===== src/rtl/timer_pkg.sv =====
// Shared types, glyph codes and BCD helpers for the irrigation countdown timer.
package timer_pkg;

  typedef enum logic [2:0] {
    IDLE  = 3'd0,
    RUN   = 3'd1,
    PAUSE = 3'd2,
    DONE  = 3'd3,
    ERROR = 3'd4
  } state_t;

  localparam logic [3:0] CODE_R = 4'b1011;
  localparam logic [3:0] CODE_r = 4'b1100;
  localparam logic [3:0] CODE_o = 4'b1101;
  localparam logic [3:0] CODE_A = 4'b1110;
  localparam logic [3:0] CODE_F = 4'b1111;

  // Debug view of the controller: FSM state and the mm:ss BCD count.
  typedef struct packed {
    state_t      state;
    logic [15:0] count;
  } timer_dbg_t;

  function automatic logic bcd_valid(input logic [7:0] mm, input logic [7:0] ss);
    return (mm[7:4] <= 4'd9) && (mm[3:0] <= 4'd9) &&
           (ss[7:4] <= 4'd5) && (ss[3:0] <= 4'd9);
  endfunction

  // One-second BCD decrement of {mm_t, mm_o, ss_t, ss_o}; caller guarantees count != 0.
  function automatic logic [15:0] bcd_dec(input logic [15:0] c);
    logic [15:0] r;
    r = c;
    if (c[3:0] != 4'd0) begin
      r[3:0] = c[3:0] - 4'd1;
    end else begin
      r[3:0] = 4'd9;
      if (c[7:4] != 4'd0) begin
        r[7:4] = c[7:4] - 4'd1;
      end else begin
        r[7:4] = 4'd5;
        if (c[11:8] != 4'd0) begin
          r[11:8] = c[11:8] - 4'd1;
        end else begin
          r[11:8]  = 4'd9;
          r[15:12] = c[15:12] - 4'd1;
        end
      end
    end
    return r;
  endfunction

endpackage


===== src/rtl/display_scan_mux.sv =====
// Four-digit time-multiplexer: free-running scan divider, digit index and
// registered data/select outputs that always change together.
module display_scan_mux #(
  parameter int SCAN_DIV = 50000
) (
  input  logic        clock,
  input  logic        reset,
  input  logic [15:0] digits,
  output logic [3:0]  data,
  output logic [3:0]  digit_sel_n
);

  localparam int DW = (SCAN_DIV > 1) ? $clog2(SCAN_DIV) : 1;

  logic [DW-1:0] div_cnt;
  logic [1:0]    idx;
  logic [1:0]    next_idx;
  logic          adv;

  assign adv      = (div_cnt == DW'(SCAN_DIV - 1));
  assign next_idx = adv ? idx + 2'd1 : idx;

  // data and select are both derived from next_idx so they never skew.
  always_ff @(posedge clock or posedge reset) begin
    if (reset) begin
      div_cnt     <= '0;
      idx         <= 2'd0;
      data        <= 4'b0000;
      digit_sel_n <= 4'b1110;
    end else begin
      div_cnt     <= adv ? '0 : div_cnt + DW'(1);
      idx         <= next_idx;
      digit_sel_n <= ~(4'b0001 << next_idx);
      data        <= digits[{next_idx, 2'b00} +: 4];
    end
  end

endmodule


===== src/rtl/irrigation_countdown_display.sv =====
// Irrigation countdown: mm:ss BCD down-counter with run/pause/done/error FSM,
// one-second prescaler and a multiplexed digit output for the 7-segment decoder.
module irrigation_countdown_display
  import timer_pkg::*;
#(
  parameter int TICK_DIV = 50000000,
  parameter int SCAN_DIV = 50000
) (
  input  logic       clock,
  input  logic       reset,
  input  logic       load,
  input  logic [7:0] load_mm,
  input  logic [7:0] load_ss,
  input  logic       start,
  input  logic       stop,
  input  logic       clear,
  input  logic       fault,
  output logic       valve_on,
  output logic       done,
  output logic       error,
  output logic [3:0] data,
  output logic [3:0] digit_sel_n,
  output timer_dbg_t dbg
);

  localparam int PW = $clog2(TICK_DIV);

  state_t        state;
  logic [15:0]   count;
  logic [PW-1:0] prescaler;
  logic          tick;
  logic [15:0]   next_count;
  logic [15:0]   digit_word;

  assign tick       = (prescaler == PW'(TICK_DIV - 1));
  assign next_count = bcd_dec(count);
  assign dbg        = '{state: state, count: count};

  // Priority: fault > clear > load > start > stop.
  always_ff @(posedge clock or posedge reset) begin
    if (reset) begin
      state     <= IDLE;
      count     <= 16'h0000;
      prescaler <= '0;
      valve_on  <= 1'b0;
      done      <= 1'b0;
      error     <= 1'b0;
    end else begin
      done <= 1'b0;
      if (fault) begin
        state    <= ERROR;
        valve_on <= 1'b0;
        error    <= 1'b1;
      end else if (clear) begin
        state     <= IDLE;
        count     <= 16'h0000;
        prescaler <= '0;
        valve_on  <= 1'b0;
        error     <= 1'b0;
      end else begin
        case (state)
          IDLE, DONE: begin
            if (load) begin
              if (bcd_valid(load_mm, load_ss)) begin
                state <= IDLE;
                count <= {load_mm, load_ss};
              end else begin
                state <= ERROR;
                error <= 1'b1;
              end
            end else if (start && (count != 16'h0000)) begin
              state     <= RUN;
              prescaler <= '0;
              valve_on  <= 1'b1;
            end
          end
          PAUSE: begin
            // Resume keeps the held prescaler phase.
            if (start && (count != 16'h0000)) begin
              state    <= RUN;
              valve_on <= 1'b1;
            end
          end
          RUN: begin
            if (tick) begin
              prescaler <= '0;
              count     <= next_count;
              if (next_count == 16'h0000) begin
                state    <= DONE;
                done     <= 1'b1;
                valve_on <= 1'b0;
              end else if (stop && !start) begin
                state    <= PAUSE;
                valve_on <= 1'b0;
              end
            end else begin
              prescaler <= prescaler + PW'(1);
              if (stop && !start) begin
                state    <= PAUSE;
                valve_on <= 1'b0;
              end
            end
          end
          ERROR: begin
            state <= ERROR;
          end
          default: begin
            state    <= IDLE;
            valve_on <= 1'b0;
          end
        endcase
      end
    end
  end

  assign digit_word = (state == ERROR) ? {CODE_R, CODE_r, CODE_r, CODE_o} : count;

  display_scan_mux #(
    .SCAN_DIV(SCAN_DIV)
  ) u_scan (
    .clock       (clock),
    .reset       (reset),
    .digits      (digit_word),
    .data        (data),
    .digit_sel_n (digit_sel_n)
  );

endmodule


===== config.mk =====
export PLATFORM = asap7
export DESIGN_NAME = irrigation_countdown_display
export DESIGN_NICKNAME = d
export VERILOG_FILES = /design/src/rtl/timer_pkg.sv /design/src/rtl/display_scan_mux.sv /design/src/rtl/irrigation_countdown_display.sv
export SDC_FILE = /design/constraint.sdc
export NUM_CORES = 1
export LEC_CHECK = 0
export BUFFER_PORTS_ARGS = -buffer_cell BUFx2_ASAP7_75t_R
export CELL_PAD_IN_SITES_DETAIL_PLACEMENT = 1
export CELL_PAD_IN_SITES_GLOBAL_PLACEMENT = 1
export CORE_MARGIN = 1
export CORE_UTILIZATION = 43
export CORNER = TC
export DETAILED_ROUTE_END_ITERATION = 8
export PLACE_DENSITY = 0.74
export SYNTH_ARGS = -nofsm -noshare
export SYNTH_HDL_FRONTEND = slang
export SYNTH_SLANG_ARGS = --single-unit

===== constraint.sdc =====
# times in ps, capacitances in fF
create_clock -name clock -period 370 [get_ports clock]
set_clock_uncertainty 5 [all_clocks]
set_input_delay 74 -clock clock [delete_from_list [all_inputs] [get_ports clock]]
set_output_delay 74 -clock clock [all_outputs]
set_load 1 [all_outputs]

==> results of run 1 <==
==> power groups by stage <==
stage / clock network, mW / logic (mW) / registers (mW)
2_1_floorplan: 0 / 0.101 / 0.200
3_3_place_gp: 0 / 0.147 / 0.196
3_5_place_dp: 0 / 0.148 / 0.197
4_1_cts: 0.165 / 0.150 / 0.191
5_1_grt: 0.172 / 0.157 / 0.192
6_report: 0.163 / 0.150 / 0.191
==> flip-flops by register name, indices dropped and copies added (netlist names) <==
| name | flops |
|---|---|
| count | 16 |
| done | 1 |
| error | 1 |
| prescaler | 26 |
| state | 3 |
| u_scan.data | 4 |
| u_scan.digit_sel_n | 4 |
| u_scan.div_cnt | 16 |
| u_scan.idx | 2 |
| valve_on | 1 |
==> worst paths after layout <==
kind	start	end	slack, ps	depth (start not counted)
worst max-delay path	prescaler[20]	prescaler[18]	10	9
worst min-delay path	reset	u_scan.div_cnt[3]	16	2
worst max register to register	prescaler[20]	prescaler[18]	10	9
worst min register to register	prescaler[7]	prescaler[7]	59	1
max in group asynchronous	reset	count[14]	257	3
min in group clock	fault	state[2]	26	2
==> cell families (layout without fill, tap and decap cells) <==
family	count (synthesis)	count (layout)	share of synthesized area
other	1	74	0.000661
buffers and inverters	80	176	0.0647
adders and majority gates	1	1	0.00198
DFF	74	74	0.424
AOI/OAI and AO/OA	152	152	0.241
xor gates and xnor gates	17	17	0.0412
and+or+nand+nor	161	161	0.227
==> cell type report <==
| type | count | area, um2 | area share |
|---|---|---|---|
| Sequential cell | 74 | 28.1 | 0.349 |
| Timing Repair Buffer | 102 | 8.40 | 0.104 |
| Inverter | 58 | 2.57 | 0.0319 |
| Multi-Input combinational cell | 331 | 33.8 | 0.421 |
| Clock buffer | 11 | 1.33 | 0.0165 |
| Tap cell | 90 | 2.62 | 0.0326 |
| Clock inverter | 5 | 0.423 | 0.00525 |
| Tie cell | 74 | 3.24 | 0.0402 |
==> metal layers <==
metal | GRT usage | part of all wire
M7 | 0 | 0
M4 | 0.0205 | 0.072
M5 | 0.0278 | 0.026
M3 | 0.188 | 0.50
M6 | 0 | 0
M2 | 0.216 | 0.40
==> worst register-to-register path, stage delays in order, from the launching register on <==
cell and delay [ps]:
DFFASRHQNx1 67, OR4x1 44, OR5x1 51, OR5x1 54, BUFx3 24, AND2x4 26
NAND2x2 18, BUFx3 33, OAI21x1 15, OA21x2 18
==> cells in the final DEF (no fill, tap or decap), types with 2 or more instances in the layout <==
| cell type | instances |
|---|---|
| AO221x1 | 3 |
| BUFx4 | 9 |
| OAI21x1 | 30 |
| AND4x1 | 16 |
| OA21x2 | 33 |
| OR2x2 | 12 |
| BUFx10 | 2 |
| INVx3 | 2 |
| DFFASRHQNx1 | 74 |
| XOR2x2 | 8 |
| AO22x1 | 7 |
| OR4x1 | 16 |
| AND5x1 | 3 |
| BUFx3 | 46 |
| AOI21x1 | 5 |
| BUFx2 | 52 |
| AND3x1 | 21 |
| NOR2x1 | 17 |
| INVx2 | 2 |
| INVx4 | 2 |
| AOI211x1 | 2 |
| AO32x1 | 7 |
| XNOR2x2 | 9 |
| TIEHIx1 | 74 |
| OA211x2 | 6 |
| INVx1 | 56 |
| OR5x1 | 6 |
| BUFx6f | 4 |
| NAND2x1 | 21 |
| OR3x1 | 22 |
| AND2x2 | 23 |
| AO21x1 | 57 |
==> summary by stage, run 1 <==
Pwr
The overall power consumption is around 0.50 mW. The share of total power dissipated in sequential elements is 0.380. The internal power of the cells is ~0.32 mW. The clock power share is 0.323.

Across the VDD grid, the largest voltage drop is 0.00164 V. In this run the power density over the cells is approximately 6300 nW/um2. The net switching component of the power is between 0.15 and 0.2 mW. The proportion of total power due to net switching is 0.363. The share of total power dissipated in combinational logic is 0.298. Summed over all cells, the static leakage comes to 62.2 nW.

Floorplanning
For this design the top-level I/O count stands at 53. From bottom edge to top edge, the die measures 14.4 um. The floorplan row count is 45. The total die area is 208 um2. For this configuration, the core starts out at a cell density of 0.441. The floorplan step defined a core boundary enclosing 150 um2. In this run the horizontal extent of the chip is 14.4 um.

Clocking
The buffer levels on the longest clock path is 2. The clock tree from TritonCTS is built. Gates resized during post-CTS repair numbered 0.

The clock drives 74 sinks. The post-CTS setup repair buffer count is 1. At the later pin of the worst-skew pair, clock insertion delay measures 64 ps. The count of hold-fix buffers inserted at cts is 0. Clock-pin slew was measured on the worst setup and hold paths at 25 ps. The root buffer cell chosen for the clock tree is BUFx4. In this run, CTS created clock tree buffers numbering 9.

The number of H-tree branching levels is 3.

Finish
The antenna cell count is 0. At the end of the flow, the number of nets in the layout was 673. The layout has 1093 filler cells. The final cell count without fillers is 745. The ratio of cells with drive above 1 in the final layout is 0.330. The area growth from synthesis to layout is 21.5%.

After routing the design area is 80.5 um2. For this run, the share of the core covered by cells in the final layout is 0.536.

Worst setup path
Along the worst path, the maximum fanout reaches 11. The worst setup path is captured at a flop. Among cell families on the critical path, the largest total delay comes from simple AND/OR/NAND/NOR gates. For this design, the slowest cell found on the critical path is DFFASRHQNx1. The worst setup path is launched from a flop. The path type of the worst setup path is reg2reg. The required time reported for the critical path endpoint is 425 ps.

The critical path's largest stage delay is 67 ps. The critical path goes through OR4x1 > OR5x1 > OR5x1 > BUFx3 > AND2x4 > NAND2x2 > BUFx3 > OAI21x1 > OA21x2. At the worst endpoint, the arrival time is 415 ps. The number of buffers and inverters on the critical path is 2.

Timing
Hold timing on the final database bottoms out at a slack of 16.4 ps. The number of failing hold endpoints at the final stage is 0. The least setup slack across all paths after layout is 9.52 ps. Setup total negative slack on the finished layout was measured at 0 ps.

The number of failing setup endpoints in the final timing report is 0. In the finished design, the share of the clock period the worst path needs comes to 0.974. Setup repair after global routing left no endpoint under its margin. The top achievable clock speed is 2770 MHz. The final max-slew violation count is 0. At the pin with the least slew margin, the transition time is 104 ps. Headroom to the max-slew limit came out at 0.674. The minimum period implied by the final worst setup slack is roughly 360 ps.

Drt
The total vias in the final route is roughly 5300. The routed length on M4 is 113 um. The routed wire length on M3 is 780 um. The DRC violation count after routing is 0.

In this run the remaining antenna-violating nets after routing total 0. After detailed routing, the number of vias per cell comes to 7.05. The post-detailed-routing wire length is 1.56 mm.

The first TritonRoute pass finished after 4 iterations. The total routed wire length on the M2 layer is 624 um. The violation count after the first detailed-routing iteration is ~130. The wire length per cell is 2.09 um.

Synth
The synthesized design spends more area on one cell type than any other, namely DFFASRHQNx1. Ranked by instance count, the synthesized netlist is headed by DFFASRHQNx1, AO21x1, INVx1. For this run, the number of Yosys warnings is 1. By area the synthesized netlist is led by DFFASRHQNx1, AO21x1, OAI21x1. The sequential cell area fraction in the yosys report is 0.424. Among all flip-flop cells after synthesis, the most frequent one is DFFASRHQNx1. In this run, synthesis produced a sequential element count of between 70 and 80. The cell count after synthesis is between 400 and 500. Of the post-synthesis cell area, the dominant cell type holds 0.424. In the synthesized netlist the async set-or-reset flop fraction comes to 1.00. The cell area that synthesis handed to floorplanning was 66.2 um2. The synthesized netlist contains 34 unique library cells. The most used standard cell by instance count after synthesis is DFFASRHQNx1. Averaged over all synthesized cells, the footprint is 0.136 um2.

GRT
Entering global routing, the biggest net connects 41 pins. The wire length of the first global-routing pass is 2.48 mm. The aggregate global routing overflow is 0. The number of global-route vias before repair came to 4926. For this run, the total global-route usage over all layers was measured as 0.0927.

Job
Across the run, the number of max-cap violations was 0.

Placement
During placement, the flow inserted port buffers numbering 52. The last weighted congestion value of the routability-driven placer is 0.559. Before CTS, the worst setup slack after placement is 0.673 ps. The wire-length estimate of the detail-placed layout is 1.20 mm. The cell count after placement is between 700 and 800.

The standard cell area after detailed placement is 78.6 um2.

Status
The flow ran to the end, and the final reports show no timing, DRC or antenna violations.

Hold path
The class of the tightest hold or removal check is in2async.
(Power assumes the default switching activity.)
==> run 2, diff against run 1 <==
--- a/config.mk
+++ b/config.mk
@@ -5,14 +5,16 @@
 export SDC_FILE = /design/constraint.sdc
 export NUM_CORES = 1
 export LEC_CHECK = 0
+export ABC_AREA = 1
 export BUFFER_PORTS_ARGS = -buffer_cell BUFx2_ASAP7_75t_R
+export CAP_MARGIN = 20
 export CELL_PAD_IN_SITES_DETAIL_PLACEMENT = 1
 export CELL_PAD_IN_SITES_GLOBAL_PLACEMENT = 1
 export CORE_MARGIN = 1
-export CORE_UTILIZATION = 43
+export CORE_UTILIZATION = 44
 export CORNER = TC
 export DETAILED_ROUTE_END_ITERATION = 8
-export PLACE_DENSITY = 0.74
+export PLACE_DENSITY = 0.75
 export SYNTH_ARGS = -nofsm -noshare
 export SYNTH_HDL_FRONTEND = slang
 export SYNTH_SLANG_ARGS = --single-unit
==> run 2 against run 1 <==
Cell area increased by 13%; die area grew 13%; combinational power increased by 17%; largest cell class unchanged.
==> summary by stage, run 2 <==
Status
Status: finished, final reports clean (unchanged).

Job
The count of maximum capacitance violations is 0 (unchanged).

Drt
The routed wire length on M3 is 813 um (was 780 um). The detail-routed via count per cell is 6.39 (was 7.05). The total routed wire length on the M2 layer is 634 um (was 624 um). The total vias in the final route is 5511 (was 5253).

The post-detailed-route count of antenna-violating nets is 0 (unchanged). The wire length per cell was 1.84 um (was 2.09 um). The post-detailed-routing wire length is 1.59 mm (was 1.56 mm). The number of search-and-repair iterations in the first detailed-routing pass is 3 (was 4). The routed length on M4 was 116 um (was 113 um). The violation count after the first detailed-routing iteration is 105 (was 131). The DRC violation count after routing came to 0 (unchanged).

Finish
The register bank with the most flops is prescaler (unchanged). The final cell utilization of the core came to 0.518 (was 0.536). The ratio of cells with drive above 1 in the final layout is 0.242 (was 0.330).

The final design instance area without fill is 91.1 um2 (was 80.5 um2). The number of flip-flops in the largest register is 26 (unchanged). The post-synthesis to final-layout area growth was 16.8% (was 21.5%). Regs by FF count: prescaler (26), count (16), u_scan.div_cnt (16) (unchanged). The count of nets after finishing is 783 (was 673).

The antenna cell count came to 0 (unchanged). Leaving out fill and tap cells, the most frequent cell in the layout is INVx1. The number of fill cells in the layout is 1312 (was 1093). Commonest non-fill, non-tap cells in the layout: INVx1, NAND2x1, DFFASRHQNx1, TIEHIx1, NOR2x1 (was DFFASRHQNx1, TIEHIx1, AO21x1).

Synth
The number of distinct standard cells referenced by the synthesized netlist is 34 (unchanged). The synthesized cell area is 78.0 um2 (was 66.2 um2). The sequential cell area fraction in the yosys report is 0.360 (was 0.424).

The average instance area after synthesis is 0.129 um2 (was 0.136 um2). The fraction of synthesized cell area taken by the top area cell type came to 0.360 (was 0.424). The count of state elements after synthesis was 74 (unchanged).

The dominant cell type by area after synthesis is DFFASRHQNx1 (unchanged). The commonest register cell after synthesis was DFFASRHQNx1 (unchanged). The number of synthesis warnings is 1 (unchanged).

Most area-consuming cells after synthesis: DFFASRHQNx1, NAND2x1, NOR2x1 (was DFFASRHQNx1, AO21x1, OAI21x1). Synth cell count leaders: INVx1, NAND2x1, DFFASRHQNx1 (was DFFASRHQNx1, AO21x1, INVx1). The proportion of synthesized flip-flops having asynchronous set or reset is 1.00 (unchanged). The most used standard cell by instance count after synthesis is INVx1 (was DFFASRHQNx1). The cell count after synthesis came to 606 (was 486).

Clocking
The clock transition at the registers of the reported paths is 27 ps (was 25 ps). The clock tree from TritonCTS is built (unchanged). The post-CTS setup repair buffer count is 0 (was 1).

The buffer levels on the longest clock path is 2 (unchanged). The quantity of gates resized following cts was 0 (unchanged). The clock root buffer master is BUFx4 (unchanged). The clock latency reported for the late side of the worst-skew pair is 65 ps (was 64 ps). The total clock sinks is 74 (unchanged).

The number of H-tree branching levels is 3 (unchanged). The number of buffers created by CTS came to 9 (unchanged). The count of hold-fix buffers inserted at cts is 0 (unchanged).

Timing
The worst relative slew slack came to 0.632 (was 0.674). The final max-slew violation count is 0 (unchanged). The minimum period implied by the final worst setup slack is 358 ps (was 360 ps). The transition time of the tightest slew-check pin is 118 ps (was 104 ps). The total negative slack is 0 ps (unchanged). The number of failing setup endpoints in the final timing report came to 0 (unchanged). The top achievable clock speed is 2800 MHz (was 2770 MHz). The final critical-path share of the clock period came to 0.966 (was 0.974). The number of failing hold endpoints at the final stage is 0 (unchanged).

The least setup slack across all paths after layout is 12.5 ps (was 9.52 ps). Unrepaired setup endpoints after global routing: no (unchanged).

Hold path
The class of the tightest hold or removal check is in2async (unchanged).

Floorplanning
The area of the core was 176 um2 (was 150 um2). The horizontal extent of the die was 15.3 um (was 14.4 um). The starting utilization of the core area is 0.444 (was 0.441).

The number of placed I/O pins is 53 (unchanged). The vertical die dimension is 15.3 um (was 14.4 um). The floorplan row count is 49 (was 45). The total die area is 234 um2 (was 208 um2).

Worst setup path
The kind of start point of the critical path is a flop (unchanged). The capture point of the worst reg-to-reg path is u_scan.div_cnt[12] (was prescaler[18]). The critical path capture point type is a flop (unchanged).

The minimum setup slack among reg-to-reg paths is 12 ps (was 10 ps). The start of the worst register-to-register path is u_scan.div_cnt[0] (was prescaler[20]). The signal arrival time at the worst endpoint is 401 ps (was 415 ps). Cell Chain, Critical Path: NOR2x1 > AND3x1 > NAND2x1 > OR3x1 > NOR2x1 > NAND2x1 > NOR2x1 > NAND2x1 > XOR2x2 (was OR4x1 > OR5x1 > OR5x1 > BUFx3 > AND2x4 > NAND2x2 > BUFx3 > OAI21x1 > OA21x2). The path type of the worst setup path is reg2reg (unchanged). The required time reported for the critical path endpoint came to 413 ps (was 425 ps). The critical-path maximum fanout came to 4 (was 11). The beginning of the critical path is u_scan.div_cnt[0] (was prescaler[20]).

The cell with the largest stage delay on the worst path is DFFASRHQNx1 (unchanged). The critical path's largest stage delay was 74 ps (was 67 ps). The length in cells of the worst reg-to-reg path was 9 (unchanged).

Pwr
The overall power consumption came to 0.504 mW (about the same). The peak supply drop was 0.00190 V (was 0.00164 V). The cell area power density is 5540 nW/um2 (was 6270 nW/um2). The leakage dissipation came to 67.5 nW (was 62.2 nW).

GRT
The aggregate global routing overflow is 0 (unchanged). The total track usage is 0.0873 (was 0.0927). The wire length of the first global-routing pass came to 2.60 mm (was 2.48 mm). The number of global-route vias before repair is 5404 (was 4926).

The pin count of the biggest net entering global routing was 37 (was 41).

Placement
The number of buffers added on ports is 52 (unchanged). The post-place setup slack is 17.2 ps (was 0.673 ps). The standard cell area after detailed placement is 89.2 um2 (was 78.6 um2). The detailed placement HPWL is 1.27 mm (was 1.20 mm). The last weighted congestion value of the routability-driven placer is 0.542 (was 0.559).
-- run 2: report_power, final --
group	switching [mW]	internal (mW)	leakage [nW]	total, mW
logic	0.108	0.0680	54.0	0.176
registers	0.00778	0.161	11.4	0.169
clock network	0.0957	0.0628	2.05	0.159
total	0.212	0.292	67.5	0.504
-- run 2: cell type report --
cell class / count / area (um2) / area share
inverter: 95 / 4.24 / 0.0466
clock buffer: 10 / 1.09 / 0.0120
tap: 98 / 2.86 / 0.0314
multi-input combinational: 414 / 43.4 / 0.476
sequential: 74 / 28.1 / 0.308
clock inverter: 6 / 0.816 / 0.00897
timing repair buffer: 92 / 7.41 / 0.0813
tie: 74 / 3.24 / 0.0355
-- run 2: how the worst max path moves through the flow --
stage	endpoint	slack, ps	depth (start not counted)
final	u_scan.div_cnt[12]	12	9
after floorplan	u_scan.digit_sel_n[1]	5	1
after global placement	prescaler[15]	24	11
after CTS	u_scan.div_cnt[12]	14	9
after detailed placement	prescaler[15]	17	11
after global routing	u_scan.div_cnt[12]	1	9
-- run 2: layer usage --
metal | vias to the layer above | share of wire | GRT usage
M1 | 2166 | - | -
M2 | 3104 | 0.40 | 0.198
M3 | 216 | 0.51 | 0.183
M4 | 25 | 0.073 | 0.0272
M5 | 0 | 0.016 | 0.0171
M6 | 0 | 0 | 0
M7 | - | 0 | 0
-- run 2: per-stage QoR --
step           hold slack (ps)  cells
6_report                  13.4    863
5_1_grt                   9.79    863
4_1_cts                   11.3    863
3_5_place_dp              48.3    847
3_3_place_gp              47.3    847
2_1_floorplan             45.9    679
-- run 2: cell families after synthesis --
logic type | synth area share
AOI/OAI and AO/OA | 0.196
xor gates and xnor gates | 0.0535
and+or+nand+nor | 0.306
DFF | 0.360
buffers and inverters | 0.0838
other | 0.000561
-- run 2: worst max-delay path: cells and delay by family, from the launching register on --
family,cells,cell delay [ps]
DFF,1,74
and+or+nand+nor,8,225
xor gates and xnor gates,1,34
==> run 3, diff against run 2 <==
--- a/config.mk
+++ b/config.mk
@@ -14,7 +14,7 @@
 export CORE_UTILIZATION = 44
 export CORNER = TC
 export DETAILED_ROUTE_END_ITERATION = 8
-export PLACE_DENSITY = 0.75
+export PLACE_DENSITY = 0.9
 export SYNTH_ARGS = -nofsm -noshare
 export SYNTH_HDL_FRONTEND = slang
 export SYNTH_SLANG_ARGS = --single-unit
==> run 3 against run 2 <==
Total power increased by 0.71%; clock power about the same; register-to-register slack got worse by 3 ps; die area unchanged.
==> summary by stage, run 3 (synthesis gave the netlist of run 2 again) <==
Finish
The number of fill cells in the layout is 1256 (was 1312). The most frequent standard cell in the layout excluding fill and tap cells is INVx1 (unchanged). The register cell area after layout is 28.1 um2 (unchanged). The final cell utilization of the core came to 0.517 (was 0.518). The ratio of cells with drive above 1 in the final layout is 0.243 (was 0.242). The area of the multi-input gates is 43.4 um2 (unchanged). The number of flip-flops in the largest register was 26 (unchanged). The post-synthesis to final-layout area growth is 16.5% (was 16.8%). Commonest non-fill, non-tap cells in the layout: INVx1, NAND2x1, DFFASRHQNx1, TIEHIx1, NOR2x1 (unchanged). The antenna cell count came to 0 (unchanged).

The register bank with the most flops is prescaler (unchanged). The final design instance area without fill came to 90.9 um2 (was 91.1 um2). The count of nets after finishing came to 783 (unchanged). Regs by FF count: prescaler (26), count (16), u_scan.div_cnt (16) (unchanged).

Floorplanning
The number of placed I/O pins is 53 (unchanged). The vertical die dimension was 15.3 um (unchanged). The total die area was 234 um2 (unchanged). The horizontal extent of the die is 15.3 um (unchanged). The floorplan row count is 49 (unchanged). The area of the core is 176 um2 (unchanged). The starting utilization of the core area came to 0.444 (unchanged).

Hold path
The class of the tightest hold or removal check was in2async (unchanged).

Pwr
The leakage dissipation is 67.6 nW (was 67.5 nW). The overall power consumption was 0.508 mW (was 0.504 mW). The peak supply drop is 0.00175 V (was 0.00190 V). The cell area power density is 5590 nW/um2 (was 5540 nW/um2).

Worst setup path
Cell Chain, Critical Path: AND2x2 > AND2x2 > INVx1 > NOR2x2 > NAND2x2 > OAI21x1 > OA21x2 > NOR2x2 > BUFx6f > INVx6 > OAI21x1 > NAND2x1 (was NOR2x1 > AND3x1 > NAND2x1 > OR3x1 > NOR2x1 > NAND2x1 > NOR2x1 > NAND2x1 > XOR2x2). The kind of start point of the critical path is a flop (unchanged). The minimum setup slack among reg-to-reg paths came to 9 ps (was 12 ps). The signal arrival time at the worst endpoint is 403 ps (was 401 ps). The critical path's largest stage delay is 61 ps (was 74 ps). The path type of the worst setup path is reg2reg (unchanged).

The critical-path maximum fanout is 24 (was 4). The kind of cell adding the most delay to the critical path is simple AND/OR/NAND/NOR gates (unchanged). The critical path capture point type is a flop (unchanged).

The required time reported for the critical path endpoint is 413 ps (about the same). The number of buffers and inverters on the critical path is 3 (was 0). The cell with the largest stage delay on the worst path is DFFASRHQNx1 (unchanged).

GRT
The number of global-route vias before repair is 5608 (was 5404). The M4 routing resource usage after global routing is 0.0221 (was 0.0272). The pin count of the biggest net entering global routing is 36 (was 37). The busiest metal layer after global routing is M3 (was M2).

The M3 capacity usage during global routing was 0.207 (was 0.183). The global routing M2 resource utilization is 0.187 (was 0.198). The total track usage was 0.0900 (was 0.0873).

The aggregate global routing overflow is 0 (unchanged). The wire length of the first global-routing pass is 2.69 mm (was 2.60 mm).

Drt
The post-detailed-routing wire length was 1.65 mm (was 1.59 mm). The DRC violation count after routing is 0 (unchanged). The post-detailed-route count of antenna-violating nets came to 0 (unchanged). The detail-routed via count per cell is 6.50 (was 6.39).

The number of search-and-repair iterations in the first detailed-routing pass is 4 (was 3). The total vias in the final route is 5610 (was 5511). The wire length per cell was 1.91 um (was 1.84 um). The violation count after the first detailed-routing iteration is 132 (was 105).

Clocking
The number of buffers created by CTS is 9 (unchanged). The clock tree from TritonCTS is built (unchanged). The number of H-tree branching levels was 3 (unchanged). The total clock sinks was 74 (unchanged).

The clock latency reported for the late side of the worst-skew pair is 65 ps (about the same). The buffer levels on the longest clock path was 2 (unchanged). The clock root buffer master is BUFx4 (unchanged).

The clock transition at the registers of the reported paths is 25 ps (was 27 ps).

Placement
The detailed placement HPWL is 1.32 mm (was 1.27 mm). The last weighted congestion value of the routability-driven placer is 0.551 (was 0.542). The standard cell area after detailed placement is 89.1 um2 (was 89.2 um2).

The number of buffers added on ports came to 52 (unchanged).

Timing
The transition time of the tightest slew-check pin came to 113 ps (was 118 ps). The number of failing setup endpoints in the final timing report came to 0 (unchanged). The number of failing hold endpoints at the final stage is 0 (unchanged). The final critical-path share of the clock period came to 0.975 (was 0.966). The worst hold slack across all endpoints is 18.8 ps (was 13.4 ps). The minimum period implied by the final worst setup slack is 361 ps (was 358 ps). The top achievable clock speed came to 2770 MHz (was 2800 MHz).

The total negative slack came to 0 ps (unchanged). The final max-slew violation count is 0 (unchanged). The worst relative slew slack is 0.648 (was 0.632).

Status
Status: finished, final reports clean (unchanged).

Job
The count of maximum capacitance violations came to 0 (unchanged).
## run 3: report_power, final
group | internal (mW) | switching [mW] | total (mW)
clock network | 0.0712 | 0.0885 | 0.160
logic | 0.0678 | 0.111 | 0.179
registers | 0.162 | 0.00772 | 0.169
total | 0.301 | 0.207 | 0.508
## run 3: area by class of cell
class | count | share of cell area
flip-flops and latches | 74 | 0.309
repair buffers | 92 | 0.0812
multi-input cells | 414 | 0.477
inverters | 95 | 0.0475
clock inverters | 3 | 0.00305
well taps | 98 | 0.0314
tie cells | 74 | 0.0356
clock buffers | 13 | 0.0156
## run 3: per-layer routing
metal  up-vias  routed length (um)
M7           -                   0
M6           0                   0
M5           0                  31
M4          41                 109
M3         246                 934
M2        3157                 576
M1        2166                   -
## run 3: worst paths after layout
path	endpoint	start	cells past startpoint
min in group clock	state[2]	fault	3
max	prescaler[20]	count[11]	12
min reg2reg	u_scan.div_cnt[0]	u_scan.div_cnt[0]	0
max in group asynchronous	prescaler[22]	reset	3
min	u_scan.div_cnt[12]	reset	2
max reg2reg	prescaler[20]	count[11]	12
## run 3: through the flow
stage	setup slack, ps	instances
2_1_floorplan	4.56	679
3_3_place_gp	9.68	847
3_5_place_dp	3.51	847
4_1_cts	6.17	863
5_1_grt	-0.149	863
6_report	9.35	863
## run 3: timing repair
action	CTS	global route
setup buffers	0	0
hold buffers	0	0
resized for setup	0	6
setup endpoints to repair	0	10
